File: config.mk
export PLATFORM = asap7
export DESIGN_NAME = elevator_scheduler
export DESIGN_NICKNAME = d
export VERILOG_FILES = /design/src/rtl/elevator_scheduler.sv
export SDC_FILE = /design/constraint.sdc
export NUM_CORES = 1
export LEC_CHECK = 0
export BUFFER_PORTS_ARGS = -buffer_cell BUFx2_ASAP7_75t_R
export CAP_MARGIN = 0
export CORE_MARGIN = 1
export CORE_UTILIZATION = 49
export CORNER = BC
export CTS_BUF_LIST = BUFx16f_ASAP7_75t_R
export CTS_CLUSTER_DIAMETER = 20
export DETAILED_ROUTE_END_ITERATION = 12
export PLACE_DENSITY_LB_ADDON = 0.08
export SYNTH_ARGS = -nofsm -noshare
export SYNTH_HDL_FRONTEND = slang
export SYNTH_SLANG_ARGS = --single-unit
File: constraint.sdc
# times in ps, capacitances in fF
create_clock -name clk -period 480 [get_ports clk]
set_input_delay 48 -clock clk [delete_from_list [all_inputs] [get_ports clk]]
set_output_delay 48 -clock clk [all_outputs]
set_load 1 [all_outputs]
File: src/rtl/elevator_scheduler.sv
// Three-floor elevator scheduler: latches hall calls, serves them in SCAN order,
// times travel and door dwell in tick units, and handles the emergency stop.
module elevator_scheduler #(
  parameter int TRAVEL_TICKS = 4,
  parameter int DOOR_TICKS   = 3,
  parameter int CW           = 4
) (
  input  logic       clk,
  input  logic       reset,
  input  logic       tick,
  input  logic       g_f,
  input  logic       f_f,
  input  logic       s_f,
  input  logic       emerg_in,
  output logic [1:0] cur_floor,
  output logic [3:0] floor_disp,
  output logic [2:0] next_LED,
  output logic [2:0] pending,
  output logic       motor_up,
  output logic       motor_down,
  output logic       door_open,
  output logic       emerg_out
);

  typedef enum logic [2:0] {IDLE, MOVE_UP, MOVE_DOWN, DOOR, EMERG} state_t;

  localparam logic [CW-1:0] TRAVEL_LAST = CW'(TRAVEL_TICKS - 1);
  localparam logic [CW-1:0] DOOR_LAST   = CW'(DOOR_TICKS - 1);

  state_t        state_reg, state_next;
  logic [1:0]    floor_reg, floor_next;
  logic          dir_reg, dir_next;      // 1 = up
  logic [2:0]    pend_reg, pend_next;
  logic [CW-1:0] cnt_reg, cnt_next;
  logic [2:0]    led_reg, led_next;

  logic [2:0]    calls, pend_in, cur_oh, arrive_oh;
  logic [1:0]    arrive_floor, target;

  function automatic logic call_above(input logic [1:0] fl, input logic [2:0] p);
    case (fl)
      2'd0:    call_above = p[1] | p[2];
      2'd1:    call_above = p[2];
      default: call_above = 1'b0;
    endcase
  endfunction

  function automatic logic call_below(input logic [1:0] fl, input logic [2:0] p);
    case (fl)
      2'd1:    call_below = p[0];
      2'd2:    call_below = p[0] | p[1];
      default: call_below = 1'b0;
    endcase
  endfunction

  assign calls        = {s_f, f_f, g_f};
  assign pend_in      = pend_reg | calls;
  assign cur_oh       = 3'b001 << floor_reg;
  assign arrive_floor = (state_reg == MOVE_DOWN) ? floor_reg - 2'd1 : floor_reg + 2'd1;
  assign arrive_oh    = 3'b001 << arrive_floor;

  always_ff @(posedge clk or negedge reset) begin
    if (!reset) begin
      state_reg <= IDLE;
      floor_reg <= 2'd0;
      dir_reg   <= 1'b1;
      pend_reg  <= 3'b000;
      cnt_reg   <= '0;
      led_reg   <= 3'b001;
    end else begin
      state_reg <= state_next;
      floor_reg <= floor_next;
      dir_reg   <= dir_next;
      pend_reg  <= pend_next;
      cnt_reg   <= cnt_next;
      led_reg   <= led_next;
    end
  end

  always_comb begin
    state_next = state_reg;
    floor_next = floor_reg;
    dir_next   = dir_reg;
    pend_next  = pend_in;
    cnt_next   = cnt_reg;
    if (state_reg == EMERG) begin
      pend_next = 3'b000;
      cnt_next  = '0;
      if (!emerg_in) state_next = IDLE;
    end else if (emerg_in) begin
      // Emergency beats arrival and door expiry in the same cycle.
      state_next = EMERG;
      pend_next  = 3'b000;
      cnt_next   = '0;
    end else begin
      case (state_reg)
        IDLE: begin
          cnt_next = '0;
          if (|(pend_in & cur_oh)) begin
            state_next = DOOR;
            pend_next  = pend_in & ~cur_oh;
          end else if (dir_reg && call_above(floor_reg, pend_in)) begin
            state_next = MOVE_UP;
          end else if (call_below(floor_reg, pend_in)) begin
            state_next = MOVE_DOWN;
            dir_next   = 1'b0;
          end else if (call_above(floor_reg, pend_in)) begin
            state_next = MOVE_UP;
            dir_next   = 1'b1;
          end
        end
        MOVE_UP, MOVE_DOWN: begin
          if (tick) begin
            if (cnt_reg == TRAVEL_LAST) begin
              floor_next = arrive_floor;
              cnt_next   = '0;
              if (|(pend_in & arrive_oh)) begin
                state_next = DOOR;
                pend_next  = pend_in & ~arrive_oh;
              end else if ((state_reg == MOVE_UP) ? call_above(arrive_floor, pend_in)
                                                  : call_below(arrive_floor, pend_in)) begin
                state_next = state_reg;
              end else begin
                state_next = IDLE;
              end
            end else begin
              cnt_next = cnt_reg + 1'b1;
            end
          end
        end
        DOOR: begin
          // A call for this floor keeps the door open and restarts the dwell.
          pend_next = pend_in & ~cur_oh;
          if (|(calls & cur_oh)) begin
            cnt_next = '0;
          end else if (tick) begin
            if (cnt_reg == DOOR_LAST) begin
              state_next = IDLE;
              cnt_next   = '0;
            end else begin
              cnt_next = cnt_reg + 1'b1;
            end
          end
        end
        default: state_next = IDLE;
      endcase
    end

    target = floor_next;
    if (state_next == MOVE_UP)   target = floor_next + 2'd1;
    if (state_next == MOVE_DOWN) target = floor_next - 2'd1;
    led_next = 3'b001 << target;
  end

  always_comb begin
    motor_up   = (state_reg == MOVE_UP);
    motor_down = (state_reg == MOVE_DOWN);
    door_open  = (state_reg == DOOR);
    emerg_out  = (state_reg == EMERG);
  end

  assign cur_floor  = floor_reg;
  assign floor_disp = {2'b00, floor_reg};
  assign next_LED   = led_reg;
  assign pending    = pend_reg;

endmodule

; Word-level counts from Yosys, hierarchy flattened
; Cells that the tools add are included.
[word_totals]
register_bits = 16
out_inout_bits = 16
wordCells = 126
[classes]
add_sub_neg = 5
n_eq_ne = 14
shift = 3
mux = 72
bitwise_logic = 14
n_reduce_logical = 12
[op_table]
columns = cell, count
row1 = 2-to-1 mux 3 bit, 20
row2 = 2-to-1 mux 1 bit, 30
row3 = 2-to-1 mux 4 bit, 7
row4 = one-hot mux 3 bit (3 select lines), 2
row5 = 2-to-1 mux 2 bit, 8
row6 = bitwise AND 3 bit, 5
row7 = one-hot mux 4 bit (3 select lines), 1
row8 = == test 3 x 2 -> 1 bit (second input constant), 3
row9 = OR reduction 3 bit, 3
row10 = << shifter 1 x 2 -> 3 bit (first input constant), 3
row11 = == test 4 x 2 -> 1 bit (second input constant), 2
row12 = one-hot mux 1 bit (2 select lines), 4
row13 = == test 3 x 1 -> 1 bit (second input constant), 2
row14 = NOT 3 bit, 2
row15 = AND reduction 6 bit, 1
row16 = != test 5 x 3 -> 1 bit (second input constant), 1
row17 = nonzero test 5 bit, 1
row18 = adder 2 x 1 -> 2 bit (second input constant), 2
row19 = adder 4 x 1 -> 4 bit (second input constant), 1
row20 = == test 2 x 1 -> 1 bit (second input constant), 2
row21 = == test 2 bit (second input constant), 2
row22 = logical NOT 2 bit, 2
row23 = != test 4 bit (second input constant), 1
row24 = NOT 1 bit, 4
row25 = 9 further kinds, 11

; Depth between registers and ports, before layout
; Gate-level depths: netlist (run 1).
[logic_depth]
ltp_word = 30
depth_mapped = 10
depth_no_buf = 9

; Worst setup path before layout (run 1)
; Ideal clock, no wire load.
[synth_path]
path_kind = register to register
startpoint = reg floor_reg[1], in the netlist cur_floor[1]
endpoint = reg led_reg[1], in the netlist next_LED[1]
arrival_ps = 228.9
required_ps = 465.1
path_slack_ps = 236.2
path_stages_with_launch = 9
path_cell_list = DFFASRHQNx1 BUFx2 OA211x2 AO221x1 AO21x1 AO22x1 NOR2x1 AND4x1 AO221x1
[synth_between]
elab_chain_cells = 22
elab_cells_between_ends = 74
[synth_lines]
columns = element, line
row1 = start: declaration, 31  ; logic [1:0] floor_reg, floor_next;
row2 = start signal: assignment, 72  ; floor_reg <= floor_next;
row3 = adder 2 x 1 -> 2 bit or subtractor 2 x 1 -> 2 bit (tied branches), 59  ; assign arrive_floor = (state_reg == MOVE_DOWN) ? floor_reg - 2'd1 : floor_reg + 2'd1;
row4 = 2-to-1 mux 2 bit, 59
row5 = == test 2 bit (tied with other cells), 49  ; case (fl)
row6 = one-hot mux 1 bit (2 select lines) (on tied branches), "49, 41"
row7 = 2-to-1 mux 1 bit, 117  ; if (|(pend_in & arrive_oh)) begin
row8 = 2-to-1 mux 1 bit, 114  ; if (cnt_reg == TRAVEL_LAST) begin
row9 = 2-to-1 mux 1 bit, 113  ; if (tick) begin
row10 = 2-to-1 mux 1 bit, 96  ; case (state_reg)
row11 = [7 not listed], n/a
row12 = one-hot mux 3 bit (3 select lines), 96
row13 = 2-to-1 mux 3 bit, 90  ; end else if (emerg_in) begin
row14 = 2-to-1 mux 3 bit, 86  ; if (state_reg == EMERG) begin
row15 = == test 3 x 1 -> 1 bit, 150  ; if (state_next == MOVE_UP) target = floor_next + 2'd1;
row16 = 2-to-1 mux 2 bit, 150
row17 = 2-to-1 mux 2 bit (*), 151  ; if (state_next == MOVE_DOWN) target = floor_next - 2'd1;
row18 = << shifter 1 x 2 -> 3 bit (*), 152  ; led_next = 3'b001 << target;
row19 = named net led_next[1], 35  ; logic [2:0] led_reg, led_next;
row20 = end signal: assignment, 76  ; led_reg <= led_next;
row21 = end: declaration, 35
; The timed path passes the listed nets; every way through them passes the cells marked *. The select of a mux whose other input is x is not followed.
; A chain may end at the register's enable or synchronous reset.

; Final worst setup path (run 1)
; Same ends and word-level chain as after synthesis.

==> metrics.txt, run 1 <==
num rows=23; Vias/cell=6.72; hold crit path type=primary input to asynchronous set/reset pin; post-synthesis simple-gate area fraction=26.5%; largest net degree at the start of global routing=17; PnR worst setup slack=202 ps; Top FF cell, synth=DFFASRHQNx1; top cell type's share of synthesized area=28.9%; post_cts resized=0; fmax=3600 MHz; gr usage total=7.80%; DR WL M3=224 um; VDD IR max=2890 uV; Worst Tran Pin Value=83.4 ps; CTS Buf Count=3; first-pass GRT wire length=707 um; Final nets=209; DRT antenna net count=0; routed length on M2=159 um; Mapped Cells=171; Synth cell types=36; clock latency on the worst-skew pair=28 ps; sequence of cells on the critical path=XOR2x2, AO31x2, AOI221x1, OR3x1, AO22x1, NOR2x1, AND4x1, AO221x1; Pwr Total=178 uW; DRT Pass-1 Iters=2; Seq/Total Area, Yosys=28.9%; Die Span X=8.54 um; 1st-iter DRT viols=36; max-cap viol count=0; clock slew at reported path FFs=7 ps; Static Leak=0.0130 uW; Final Max Tran Viols=0; Port Buffer Count=20; critical path class=flop to flop; H-Tree Depth=1; highest routed metal layer=M5; CP top delay family=compound AO/OA/AOI/OAI gates; slew margin rel.=73.9%; flops & latches, synth=16; IO Count=23; Critical Path Sink Type=flop; Data arrival, critical path=292 ps; Power per Cell Area=7200 nW/um^2; CP Max Fanout=14; Hold Vio Cnt, Final=0; RSZ-0062 raised after global routing=no; Post-Route WL=437 um; grt total ovfl=0; DP Worst Slack=207 ps; ratio of cells with drive above 1 in the final layout=35.5%; hpwl dp=340 um; largest cells by area after synthesis=DFFASRHQNx1, AO21x1, AND2x2; largest family of logic cells by synthesized area=compound AO/OA/AOI/OAI gates; Initial Util=52.1%; total core area=40.2 um^2; post-synthesis adder-cell area fraction=0%; diodes inserted=0; max FFs per register=4; WP data required=494 ps; async set-reset flop share out of synthesis=100%; Critical Path Slowest Stage Cell=DFFASRHQNx1; synth warn=1; CTS tree=done; drt drc=0; gpl congestion=0.518; Layout Utilization=61.3%; vias=1653; area growth from synthesis to layout=17.6%; crit share post-route=57.9%; setup TNS=0 ps; vias in the first global route=1576; Compound-Gate Fraction of Synth Area=30.3%; status=complete, no violations; final setup fails=0; Filler Cells Inserted=219; M4 WL=31 um; area leader, netlist=DFFASRHQNx1; Setup Fix Bufs, Post-CTS=0; Hold Buf Count CTS=0; mapped cell area=21.0 um^2; Post-Syn Area per Cell=0.123 um^2; clock sink count=16; clk_skew=1.12 ps; Root Buffer=BUFx16f; Hold WS=27.4 ps; CTS max path bufs=2; final worst path period need=278 ps; Die ar.=72.9 um^2; post-synthesis xor/xnor area fraction=4.59%; wire per inst=1.78 um; Max stage delay on crit path=74 ps; die height=8.54 um; crit start category=flop; Bufs and invs on worst path=0
## worst reg2reg max path, stage delays in order (launching register included)
cell and delay (ps):
DFFASRHQNx1 74, XOR2x2 41, AO31x2 22, AOI221x1 16, OR3x1 24, AO22x1 25, NOR2x1 21, AND4x1 25
AO221x1 16
## layer usage
layer / GRT usage (%) / up-vias
M7: 0 / -
M6: 0 / 0
M5: 3.04 / 0
M4: 1.42 / 23
M3: 16.2 / 83
M2: 17.4 / 911
M1: - / 636
## Yosys cell counts (2+ instances only)
cell type,n
AND2x2,13
AND2x4,2
AND3x1,6
AND4x2,2
AO21x1,16
AO221x1,4
AO22x1,3
AO32x1,2
AOI211x1,3
AOI21x1,4
BUFx2,7
BUFx3,3
DFFASRHQNx1,16
INVx1,17
INVx2,6
NAND2x1,8
NOR2x1,11
OA211x2,5
OA21x2,8
OAI21x1,2
OR2x2,2
OR3x1,9
OR4x1,4
OR5x1,2
XNOR2x2,4
XOR2x2,2
## where the power goes
group / internal, uW / total [uW] / switching (uW) / leakage (uW)
Sequential: 39.4 / 45.7 / 6.28 / 0.00173
Combinational: 25.5 / 54.2 / 28.7 / 0.0103
Clock: 56.9 / 77.7 / 20.7 / 0.000978
Total: 122 / 178 / 55.7 / 0.0130
## stage by stage
step                      instance area (um^2)  instances
final                                     24.7        246
after global routing                      24.7        246
after CTS                                 24.7        246
after detailed placement                  23.7        243
after global placement                    23.7        243
after floorplan                           21.7        187
## worst paths after layout
path,startpoint,endpoint,slack [ps],cells after the start
max in group asynchronous,reset,next_LED[0],420,1
setup reg to reg,cur_floor[1],next_LED[1],202,8
hold / removal,reset,pending[0],27,1
hold reg to reg,dir_reg,dir_reg,42,1
setup / recovery,cur_floor[1],next_LED[1],202,8
min in group clk,emerg_in,state_reg[2],30,1
## layout make-up
type / instances / area [um^2] / area share (%)
Multi-Input combinational cell: 119 / 12.9 / 52.2
Tap cell: 46 / 1.34 / 5.44
Sequential cell: 16 / 6.07 / 24.6
Inverter: 24 / 1.17 / 4.73
Timing Repair Buffer: 20 / 1.46 / 5.91
Clock buffer: 3 / 0.962 / 3.90
Tie cell: 18 / 0.787 / 3.19
## cell usage in the layout (no fill, tap or decap), types with 2 or more instances in the layout
cell         count
OR4x1            4
OAI21x1          2
OA211x2          5
AOI21x1          4
INVx2            6
OR2x2            2
AND2x2          13
BUFx16f          3
AND3x1           6
DFFASRHQNx1     16
AO22x1           3
AO32x1           2
AO21x1          16
NOR2x1          11
NAND2x1          8
AND4x2           2
INVx1           17
OR5x1            2
OR3x1            9
AOI211x1         3
AO221x1          4
BUFx2           20
TIELOx1          2
XOR2x2           2
AND2x4           2
OA21x2           8
TIEHIx1         16
XNOR2x2          4
## cell families after synthesis
logic type | after synthesis
flip-flops | 16
other | 2
AND/OR/NAND/NOR | 60
XOR/XNOR | 6
buffers and inverters | 34
AO/OA/AOI/OAI | 53
Note: power is estimated with default switching activity, not from simulation.
==> inputs of run 2 (changes only) <==
Clock period 480 ps to 270 ps, I/O delays scaled along.
==> run 2 against run 1 <==
Net effect: final area grew 3.5%; sequential power grew 66%; sequential share of layout area shrank 0.84 points; clock skew is essentially flat; clock-buffer cell count is the same; first-iteration DRC count grew 2.8%; die area is the same; via count grew 2.8%; combinational power grew 97%; hold slack lost 21 ps; register-to-register slack lost 190 ps; clock power grew 78%; critical path type unchanged.
==> metrics.txt, run 2 (same netlist as run 1, synthesis figures left out) <==
status=complete, no violations; WP data required=284 ps (-210 ps); Post-Route WL=445 um (+1.8%); Hold Vio Cnt, Final=0 (unchanged); Hold Buf Count CTS=0 (unchanged); die height=8.54 um (unchanged); clock sink count=16 (unchanged); VDD IR max=5070 uV (+76%); max-cap viol count=0 (unchanged); grt total ovfl=0 (unchanged); gr usage total=7.86% (+0.054 points); sequence of cells on the critical path=XNOR2x2, OR4x1, AO221x1, OA21x2, OAI21x1, NOR2x1, NOR2x1, AO221x2; Root Buffer=BUFx16f; grt peak-use layer=M3; fmax=3930 MHz (+9.2%); max FFs per register=4 (unchanged); CP Max Fanout=5 (-9); num rows=23 (unchanged); area growth from synthesis to layout=21.8%; CTS max path bufs=2 (unchanged); Data arrival, critical path=268 ps (-24 ps); Die Span X=8.54 um (unchanged); clock latency on the worst-skew pair=28 ps (about the same); total core area=40.2 um^2 (unchanged); critical path class=flop to flop; Static Leak=0.0140 uW (+7.9%); Final Max Tran Viols=0 (unchanged); Power per Cell Area=12600 nW/um^2 (+74%); Setup Fix Bufs, Post-CTS=0 (unchanged); Initial Util=52.1% (unchanged); CTS Buf Count=3 (unchanged); Port Buffer Count=20 (unchanged); IO Count=23 (unchanged); Placed Cells=253 (+4.1%); clk_skew=1.14 ps (+0.0194 ps); CP most frequent cell=NOR2x1; Finished Layout Cells=256 (+4.1%); vias=1699 (+2.8%); largest net degree at the start of global routing=17 (unchanged); RSZ-0062 raised after global routing=no; vias in the first global route=1608 (+2.0%); design area=25.5 um^2 (+3.5%); first-pass GRT wire length=705 um (-0.28%); CTS tree=done; PnR worst setup slack=15.5 ps (-187 ps); wire per inst=1.74 um (-2.1%); H-Tree Depth=1 (unchanged); hold crit path type=primary input to asynchronous set/reset pin; Worst Tran Pin Value=55.3 ps (-28.0 ps); Critical Path Sink Type=flop; ratio of cells with drive above 1 in the final layout=38.6% (+3.1 points); Area after DPL=24.6 um^2 (+3.7%); crit share post-route=94.3% (+36 points); Filler Cells Inserted=251 (+15%); crit start category=flop; GR Util M2=16.4% (-0.96 points); gpl congestion=0.502 (-3.0%); diodes inserted=0 (unchanged); commonest non-fill, non-tap cell in the layout=BUFx2; hpwl dp=364 um (+7.0%); Die ar.=72.9 um^2 (unchanged); 1st-iter DRT viols=37 (+2.8%); final setup fails=0 (unchanged); most frequent cells in the layout=BUFx2, INVx1, AO21x1, DFFASRHQNx1, TIEHIx1; Vias/cell=6.64 (-1.2%); DP Worst Slack=19.8 ps (-187 ps); final worst path period need=255 ps (-23.3 ps); setup TNS=0 ps (unchanged); Critical Path Slowest Stage Cell=DFFASRHQNx1; DRT antenna net count=0 (unchanged); M4 track demand over resource=1.71% (+0.30 points); Layout Utilization=63.4% (+2.2 points); GR Util M3=17.2% (+1.1 points); slew margin rel.=82.7% (+8.8 points); Final nets=219 (+4.8%); DRT Pass-1 Iters=4 (+2); drt drc=0 (unchanged); Max stage delay on crit path=53 ps (-21 ps); post_cts resized=0 (unchanged); clock slew at reported path FFs=7 ps (about the same)
run 2: layout make-up:
cell class	instances	area [um^2]	share of cell area, %
multi-input cells	119	12.9	50.4
inverters	24	1.17	4.57
clock buffers	3	0.962	3.77
tie cells	18	0.787	3.08
repair buffers	30	2.33	9.14
well taps	46	1.34	5.25
flip-flops and latches	16	6.07	23.8
run 2: per-layer routing:
metal | up-vias | wire [um]
M1 | 656 | -
M2 | 931 | 167
M3 | 87 | 229
M4 | 25 | 25
M5 | 0 | 21
M6 | 0 | 0
M7 | - | 0
run 2: worst paths after layout:
check / from / to / slack [ps] / cells after the start
setup / recovery: cur_floor[0] / next_LED[0] / 15 / 8
hold / removal: reset / pending[2] / 6 / 1
setup reg to reg: cur_floor[0] / next_LED[0] / 15 / 8
hold reg to reg: dir_reg / dir_reg / 43 / 1
max in group asynchronous: reset / next_LED[0] / 234 / 1
min in group clk: emerg_in / state_reg[2] / 10 / 1
run 2: power breakdown:
part | internal, uW | leakage, uW | switching (uW)
combinational | 49.6 | 0.0113 | 57.5
clock | 101 | 0.000978 | 36.4
sequential | 70.0 | 0.00173 | 5.97
total | 221 | 0.0140 | 99.8
run 2: metrics by stage:
step,power (uW),hold WS (ps)
after global routing,328,6.37
after detailed placement,183,34.5
after CTS,321,6.48
final,321,5.99
after global placement,182,34.5
after floorplan,161,1.21
run 2: worst max-delay path, delay by kind of cell, from the launching register on:
family | cells | cell delay, ps
AOI/OAI and AO/OA | 4 | 81
xor gates and xnor gates | 1 | 30
DFF | 1 | 53
and+or+nand+nor | 3 | 73
==> inputs of run 3 (changes only) <==
Settings changed: CORE_MARGIN 1 to unset, CTS_BUF_LIST BUFx16f_ASAP7_75t_R to BUFx4_ASAP7_75t_R.
==> run 3 against run 2 <==
Net effect: largest cell class unchanged; via count grew 1.1%; fmax grew 0.26%; final area shrank 2.0%; critical path depth is the same; critical path type unchanged; flip-flop and latch count is the same; clock-buffer cell count is the same; register-to-register slack is essentially flat; sequential share of layout area grew 0.48 points.
==> metrics.txt, run 3 (same netlist as run 1, synthesis figures left out) <==
Port Buffer Count=20 (unchanged); CP Max Fanout=10 (+5); gr usage total=7.95% (+0.094 points); hpwl dp=364 um (unchanged); total core area=40.2 um^2 (unchanged); crit share post-route=94.0% (-0.24 points); RSZ-0062 raised after global routing=no; IO Count=23 (unchanged); Reg area=6.07 um^2 (unchanged); routed length on M2=162 um (-3.0%); grt total ovfl=0 (unchanged); sequence of cells on the critical path=BUFx3, AND2x2, AO221x1, AO21x1, AO22x1, NOR2x1, AND4x1, AO221x1; setup TNS=0 ps (unchanged); num rows=23 (unchanged); Power per Cell Area=9510 nW/um^2 (-24%); Multi-input gate area=12.9 um^2 (unchanged); VDD IR max=3270 uV (-36%); max FFs per register=4 (unchanged); Post-Route WL=446 um (+0.22%); fmax=3940 MHz (+0.26%); Data arrival, critical path=279 ps (+11 ps); Vias/cell=6.66 (+0.28%); H-Tree Depth=1 (unchanged); CP top delay family=compound AO/OA/AOI/OAI gates; Critical Path Slowest Stage Cell=DFFASRHQNx1; commonest non-fill, non-tap cell in the layout=BUFx2; Bufs and invs on worst path=1 (+1); post_cts resized=0 (unchanged); clock slew at reported path FFs=14 ps (+7 ps); wire per inst=1.73 um (-0.55%); die height=8.54 um (unchanged); DRT Pass-1 Iters=4 (unchanged); DP Worst Slack=19.8 ps (unchanged); vias in the first global route=1612 (+0.25%); most frequent cells in the layout=BUFx2, INVx1, AO21x1, DFFASRHQNx1, TIEHIx1; CP most frequent cell=AO221x1; gpl congestion=0.502 (unchanged); Worst Tran Pin Value=55.7 ps (+0.378 ps); area growth from synthesis to layout=19.3%; ratio of cells with drive above 1 in the final layout=39.2% (+0.58 points); diodes inserted=0 (unchanged); WP data required=295 ps (+11 ps); 1st-iter DRT viols=43 (+16%); Hold Vio Cnt, Final=0 (unchanged); Critical Path Sink Type=flop; M4 WL=31 um (+24%); Static Leak=0.0134 uW (-4.7%); max-cap viol count=0 (unchanged); Root Buffer=BUFx4; hold crit path type=primary input to asynchronous set/reset pin; Max stage delay on crit path=56 ps (+3 ps); CTS max path bufs=2 (unchanged); Die ar.=72.9 um^2 (unchanged); drt drc=0 (unchanged); crit start category=flop; CTS tree=done; Initial Util=52.1% (unchanged); critical path class=flop to flop; Final Max Tran Viols=0 (unchanged); CTS Buf Count=3 (unchanged); final setup fails=0 (unchanged); Die Span X=8.54 um (unchanged); vias=1717 (+1.1%); clk_skew=1.62 ps (+0.482 ps); DR WL M3=231 um (+0.87%); largest net degree at the start of global routing=17 (unchanged); clock sink count=16 (unchanged); PnR worst setup slack=16.1 ps (+0.651 ps); Final nets=221 (+0.91%); final worst path period need=254 ps (-0.651 ps); DRT antenna net count=0 (unchanged); status=complete, no violations; Filler Cells Inserted=257 (+2.4%); slew margin rel.=82.6% (-0.12 points); clock latency on the worst-skew pair=38 ps (+10 ps); first-pass GRT wire length=705 um (unchanged)
## run 3: changes by cell type in the layout (fill, tap and decap cells not counted), sizes merged
cell and delta:
BUF +2
## run 3: final timing paths
kind                                 to    startpoint  cells after the start  slack, ps
min                          pending[2]         reset                      2          7
max reg2reg                 next_LED[1]  cur_floor[0]                      8         16
max in group asynchronous   next_LED[0]         reset                      2        235
max                         next_LED[1]  cur_floor[0]                      8         16
min in group clk           state_reg[2]      emerg_in                      2         10
min reg2reg                     dir_reg       dir_reg                      1         43
## run 3: timing repair
action	in CTS	in global routing
setup buffers	0	0
endpoints found under the hold margin	15	0
hold buffers	2	0
## run 3: worst register-to-register path: cells and delay by family (launching register included)
| family | cells | stage delay (ps) |
|---|---|---|
| buf+inv | 1 | 27 |
| flops | 1 | 56 |
| compound gates | 4 | 87 |
| simple gates | 3 | 71 |
## run 3: metal layers
| metal | up-vias | global-route usage, % | part of all wire [%] |
|---|---|---|---|
| M2 | 940 | 16.3 | 36 |
| M3 | 91 | 17.2 | 52 |
| M5 | 0 | 3.22 | 4.5 |
| M4 | 26 | 1.89 | 7.0 |
| M1 | 660 | - | - |
| M6 | 0 | 0 | 0 |
| M7 | - | 0 | 0 |
## run 3: final cells by class
cell class                 count  area share [%]
tap                           46            5.36
sequential                    16            24.2
tie                           18            3.15
multi-input combinational    119            51.5
timing repair buffer          32            9.91
inverter                      24            4.66
clock buffer                   3            1.22
## run 3: where the power goes
group | total, uW | switching, uW | internal (uW)
clock | 54.8 | 28.1 | 26.7
combinational | 108 | 57.8 | 50.0
sequential | 75.3 | 6.00 | 69.3
## run 3: stage by stage
step           hold slack [ps]  cell area, um^2  util [%]  std cells  power, uW
3_5_place_dp              34.5             24.6      61.1        253        183
4_1_cts                   6.85             25.0      62.2        258        238
2_1_floorplan             1.21             21.7         -        187        161
3_3_place_gp              34.5             24.6      61.1        253        182
5_1_grt                   6.38             25.0      62.2        258        245
6_report                  6.56             25.0      62.2        258        238
